$ cat config.mk
export PLATFORM = ihp-sg13g2
export DESIGN_NAME = pipe_skid_stage
export DESIGN_NICKNAME = d
export VERILOG_FILES = /design/src/rtl/pipe_skid_stage.sv
export SDC_FILE = /design/constraint.sdc
export NUM_CORES = 1
export LEC_CHECK = 0
export BUFFER_PORTS_ARGS = -buffer_cell sg13g2_buf_1
export CAP_MARGIN = 20
export CORE_MARGIN = 30
export CORE_UTILIZATION = 50
export CTS_BUF_LIST = sg13g2_buf_4
export DETAILED_ROUTE_END_ITERATION = 8
export PLACE_DENSITY_LB_ADDON = 0.2
export SLEW_MARGIN = 10
export SYNTH_ARGS = -nofsm -noshare
export SYNTH_HDL_FRONTEND = slang
export SYNTH_SLANG_ARGS = --single-unit
$ cat constraint.sdc
create_clock -name clk -period 1.3 [get_ports clk]
set_clock_uncertainty 0.2 [all_clocks]
set_input_delay 0.195 -clock clk [delete_from_list [all_inputs] [get_ports clk]]
set_output_delay 0.195 -clock clk [all_outputs]
set_load 0.03 [all_outputs]
$ cat src/rtl/pipe_skid_stage.sv
// pipe_skid_stage: elastic valid/ready pipeline stage with a main+skid buffer
//   clk        rising-edge clock
//   reset      asynchronous active-low reset
//   flush      synchronous flush; empties the stage, drops any word offered that cycle
//   in_valid   upstream word present
//   in_data    upstream payload
//   in_ready   stage can accept (registered)
//   out_valid  word available downstream (registered)
//   out_data   downstream payload, always the main entry
//   out_ready  downstream accepts this cycle
//   occupancy  entries held: 0, 1 or 2
module pipe_skid_stage #(
  parameter int WIDTH = 32
) (
  input  logic             clk,
  input  logic             reset,
  input  logic             flush,
  input  logic             in_valid,
  input  logic [WIDTH-1:0] in_data,
  output logic             in_ready,
  output logic             out_valid,
  output logic [WIDTH-1:0] out_data,
  input  logic             out_ready,
  output logic [1:0]       occupancy
);
  typedef enum logic [1:0] {EMPTY = 2'd0, BUSY = 2'd1, FULL = 2'd2} state_t;
  state_t state, state_next;
  logic [WIDTH-1:0] main_q, skid_q;
  logic in_fire, out_fire, main_load, skid_load;
  assign in_fire   = in_valid & in_ready;
  assign out_fire  = out_valid & out_ready;
  assign out_data  = main_q;
  assign occupancy = state;
  always_comb begin
    state_next = state;
    main_load  = 1'b0;
    skid_load  = 1'b0;
    if (state == EMPTY) begin
      state_next = in_fire ? BUSY : EMPTY;
      main_load  = in_fire;
    end else if (state == BUSY) begin
      state_next = (in_fire & ~out_fire) ? FULL : (~in_fire & out_fire) ? EMPTY : BUSY;
      main_load  = in_fire & out_fire;
      skid_load  = in_fire & ~out_fire;
    end else if (state == FULL) begin
      state_next = out_fire ? BUSY : FULL;
      main_load  = out_fire;
    end else begin
      state_next = EMPTY;
    end
    if (flush) begin
      state_next = EMPTY;
      main_load  = 1'b0;
      skid_load  = 1'b0;
    end
  end
  // Handshake outputs are decoded from the next state and registered so no
  // combinational path runs from out_ready to in_ready.
  always_ff @(posedge clk or negedge reset) begin
    if (!reset) begin
      state     <= EMPTY;
      in_ready  <= 1'b1;
      out_valid <= 1'b0;
      main_q    <= '0;
      skid_q    <= '0;
    end else begin
      state     <= state_next;
      in_ready  <= state_next != FULL;
      out_valid <= state_next != EMPTY;
      if (main_load) main_q <= (state == FULL) ? skid_q : in_data;
      if (skid_load) skid_q <= in_data;
    end
  end
endmodule

# ---- Yosys cells after proc, flatten, opt, wreduce, memory -nomap -nowiden
# Index checks and enable logic that the tools add are counted.
# Widths: inputs -> output; s select.
dict set report classes {
  n_bitwise 7
  n_reduce_logical 2
  eq_ne 3
  muxes 16
}
# cell n
set ops {}
lappend ops {{$mux 32} 1}
lappend ops {{$mux 2} 6}
lappend ops {{$mux 1} 9}
lappend ops {{$and 1x1->1} 5}
lappend ops {{$eq 2x1->1 const B} 1}
lappend ops {{$eq 2x2->1 const B} 1}
lappend ops {{$logic_not 2->1} 1}
lappend ops {{$ne 2x2->1 const B} 1}
lappend ops {{$not 1->1} 2}
lappend ops {{$reduce_bool 2->1} 1}
dict set report totals {
  input_bits 37
  output_inout_bits 36
  ff_bits 68
  elab_cells 33
}

# ---- Depth between registers and ports, before layout
dict set report logic_depth {
  ltp_word 9
  ltp_mapped 5
  ltp_nobuf 4
}

# ---- Worst setup path before layout
# No wires, ideal clock.
dict set report synth_path {
  kind {register to register}
  start {register state[0] (netlist: occupancy[0])}
  end {register main_q[10] (netlist: out_data[10])}
  setup_time_ns 0.122
  path_buffers 2
  arrival_time_ns 1.044
  slack_ns -0.066
  period_less_slack_ns 1.366
  required_ns 0.978
  path_stages_with_launch 6
  cell_sequence {dfrbpq_1 > nand2b_1 > buf_2 > buf_1 > mux2_1 > mux2_1}
}
dict set report synth_via {
  elab_chain_cells 5
  elab_cells_between_ends 8
  classes_between {eq/ne: 2; mux: 5; reduce/logical: 1}
}
# item line_no
set synth_lines {}
lappend synth_lines {{start: declaration} 27} ;# state_t state, state_next;
lappend synth_lines {{start signal: assignment} 67} ;# state <= state_next;
lappend synth_lines {{$eq 2x2->1} {45, 70}}
lappend synth_lines {{$mux 1} 45} ;# end else if (state == FULL) begin
lappend synth_lines {{$mux 1} 41} ;# end else if (state == BUSY) begin
lappend synth_lines {{$mux 1} 38} ;# if (state == EMPTY) begin
lappend synth_lines {{$mux 1} 51} ;# if (flush) begin
lappend synth_lines {{end signal: assignment} 70} ;# if (main_load) main_q <= (state == FULL) ? skid_q : in_data;
lappend synth_lines {{end: declaration} 28} ;# logic [WIDTH-1:0] main_q, skid_q;
# Several ways; a longest one is shown, not always the timed one.
# A chain may end at the register's enable or synchronous reset.

# ---- Worst setup path after layout
dict set report layout_path {
  start {input flush}
  end {register skid_q[8]}
}
dict set report layout_via {
  elab_chain_cells 1
}
# item line_no
set layout_lines {}
lappend layout_lines {{start: declaration} 17} ;# input logic flush,
lappend layout_lines {{$mux 1} 51}
lappend layout_lines {{end signal: assignment} 71} ;# if (skid_load) skid_q <= in_data;
lappend layout_lines {{end: declaration} 28}
# No other way between the ends.

==> results.py <==
metrics = {
    "run_status": {
        "outcome": "finished, violations left",
        "violations": "fanout limit",
    },
    "detailed_routing": {
        "ant_nets": 0,
        "wl_mm": 10.3,
        "remaining_drc_errors": 0,
        "vias": 1963,
        "firstDrtPassIters": 4,
        "routed-wl-metal3_mm": 4.53,
        "vias_per_cell": 5.47,
        "wl_metal4_um": 39,
        "highest_layer": "Metal4",
        "wl_metal2_mm": 5.74,
        "first_iter_violations": 93,
        "wl_per_cell_um": 28.7,
    },
    "timing": {
        "setup_viol": 0,
        "finalCriticalPeriod_ns": 1.27,
        "drv_fanout": 1,
        "fmax_ghz": 0.789,
        "slew_headroom_pct": 90.9,
        "fin_crit_sh_pct": 97.5,
        "rsz0062_at_grt": "false",
        "hold_ws_ns": 0.118,
        "slew_violations": 0,
        "worst_slew_pin_slew_ns": 0.228,
        "tns_ns": 0,
        "finalHoldViolations": 0,
    },
    "logic_synthesis": {
        "synth-main-ff-cell": "dfrbpq_1",
        "yosys.cell_types.count": 22,
        "yosys-top-cells-count": "mux2_1 (94), dfrbpq_1 (68), buf_8 (6)",
        "syn_inst": 196,
        "yosys.cell_count.top_type": "mux2_1",
        "synth-seq-cells": 68,
        "seq_area_frac_synth_pct": 60.8,
        "synth_top_cell_by_area": "dfrbpq_1",
        "synth_top_area_share_pct": 60.8,
        "syn_area_um2": 5480,
        "synth.area.top_cells": "dfrbpq_1 (61%), mux2_1 (31%), buf_8 (2.6%), mux2_2 (0.73%), nand3b_1 (0.70%)",
        "syn_area_per_cell_um2": 28.0,
        "yosys_warnings": 1,
        "synthesis.nets": 233,
    },
    "floorplan": {
        "n_tap_cell": 0,
        "pin_count": 73,
        "placementRows": 27,
        "core_area_um2": 10600,
        "die_w_um": 165,
        "die_area_um2": 27100,
        "start_util_pct": 51.6,
        "fp.dieH_um": 165,
    },
    "layout": {
        "seq_area_um2": 3340,
        "diodes": 0,
        "final_util_pct": 68.4,
        "multiInputGateArea_um2": 1970,
        "fillers": 470,
        "num-nets-final": 386,
        "drive_gt1_share_pct": 13.1,
        "area_delta_synth_final_pct": 32.7,
    },
    "place": {
        "dp_hpwl_mm": 7.83,
        "io_buffers": 72,
        "place.gp.congestion": 0.538,
    },
    "global_routing": {
        "grt_max_degree": 17,
        "grt_pass1_wl_mm": 15.5,
        "grtUsageTotal_pct": 5.37,
        "grt_pass1_vias": 2262,
        "antenna_found_initial": 0,
        "grt-ovfl-total": 0,
    },
    "worst_setup_path": {
        "cp.arrival_ns": 1.24,
        "critical_path.top_delay_family": "buffers and inverters",
        "criticalPathCategory": "input pin to register",
        "critPathLaunchType": "input pin",
        "reg2regPathDepth": 6,
        "cp.buffers_inverters": 4,
        "crit_top_cell": "buf_1",
        "cp.required_ns": 1.27,
        "path_depth": 6,
        "crit_path_max_incr_delay_ns": 0.36,
        "cp-end-kind": "register",
        "critPathMaxFanout": 7,
        "worst_path_max_delay_cell": "dlygate4sd3_1",
        "crit_chain": "dlygate4sd3_1 > buf_1 > nor3_2 > buf_4 > buf_1 > mux2_1",
    },
    "clocking": {
        "max-clock-path-buffers": 2,
        "cts_root_buffer": "buf_4",
        "clkTransAtPathRegs_ns": 0.04,
        "numCtsBuffers": 17,
        "clock_latency_ns": 0.28,
        "cts-htree-levels": 4,
        "clock-sinks": 68,
        "cts_tree": "built",
    },
    "hold_path": {
        "hold_path.class": "register to register",
        "min_path_cells": 1,
    },
    "job": {
        "max-cap-violations": 0,
    },
    "power_and_ir_drop": {
        "leakagePower_nw": 273,
        "finalPower_mw": 6.37,
        "power_density_nw_per_um2": 876,
        "peakVddDrop_uv": 9200,
    },
}
[final cells by class]
cell class              count  area share (%)
clock buffers              17            3.39
multi-input cells         117            27.1
repair buffers            144            22.6
clock inverters            12           0.898
flip-flops and latches     68            45.9
inverters                   1          0.0748
[worst reg2reg max path, delay by kind of cell (launching register included)]
kind	cells	stage delay [ns]
AOI/OAI and AO/OA	2	0.23
DFF	1	0.21
buffers and inverters	2	0.21
muxes	1	0.16
and+or+nand+nor	1	0.11
[worst paths after layout]
check,slack [ns],startpoint,endpoint
setup / recovery,0.03,flush,skid_q[8]
hold / removal,0.12,out_data[1],out_data[1]
setup reg to reg,0.07,occupancy[1],out_data[22]
hold reg to reg,0.12,out_data[1],out_data[1]
max in group asynchronous,0.21,reset,out_data[18]
min in group asynchronous,0.35,reset,skid_q[27]
[where the power goes]
group / switching [mW] / internal (mW) / total, mW
logic: 0.639 / 0.688 / 1.33
registers: 0.237 / 3.80 / 4.04
clock network: 0.502 / 0.503 / 1.01
[sequential cells by signal, indices dropped and copies added, names as in the netlist]
name / cells
in_ready: 1
occupancy: 2
out_data: 32
out_valid: 1
skid_q: 32
[repair_timing]
item / in CTS / in global routing
hold buffers: 35 / 0
setup endpoints to repair: 0 / 21
resized for setup: 0 / 2
setup buffers: 0 / 3
endpoints found under the hold margin: 43 / 0
[routing by layer]
metal	GRT usage [%]	vias up
Metal1	-	1077
Metal2	13.7	872
Metal3	8.34	14
Metal4	0	0
Metal5	0	-
[layout by cell type, fill, tap and decap left out]
cell / synthesis / routed
mux2_1: 94 / 94
buf_1: 3 / 88
dfrbpq_1: 68 / 65
dlygate4sd3_1: 0 / 35
buf_4: 0 / 21
inv_1: 1 / 13
buf_8: 6 / 8
buf_2: 1 / 6
nand3b_1: 3 / 3
nand2_1: 3 / 3
dfrbpq_2: 0 / 3
buf_16: 0 / 3
nor2b_1: 2 / 2
a21oi_1: 2 / 2
mux2_2: 2 / 2
nand2b_1: 1 / 1
nor2b_2: 1 / 1
a221oi_1: 1 / 1
and2_1: 1 / 1
nor2_1: 1 / 1
a22oi_1: 1 / 1
a21o_1: 1 / 1
o21ai_1: 1 / 1
a21oi_2: 1 / 1
nand2b_2: 1 / 1
nor3_2: 1 / 1
[through the flow]
stage               cells  area, µm²  setup slack (ns)
CTS                   356       7250            0.0244
finish                359       7270            0.0320
global route          359       7270            0.0101
global placement      292       6360         -0.000590
detailed placement    292       6360           -0.0236
floorplan             196       5490           0.00542
[logic make-up (layout without fill, tap and decap cells)]
| kind of cell | count (synthesis) | count (layout) | share of synthesized area (%) |
|---|---|---|---|
| multiplexers | 96 | 96 | 31.8 |
| flip-flops | 68 | 68 | 60.8 |
| AND/OR/NAND/NOR | 14 | 14 | 2.68 |
| buffers and inverters | 11 | 174 | 3.24 |
| AO/OA/AOI/OAI | 7 | 7 | 1.46 |
Power figures use the tool's default switching activity.
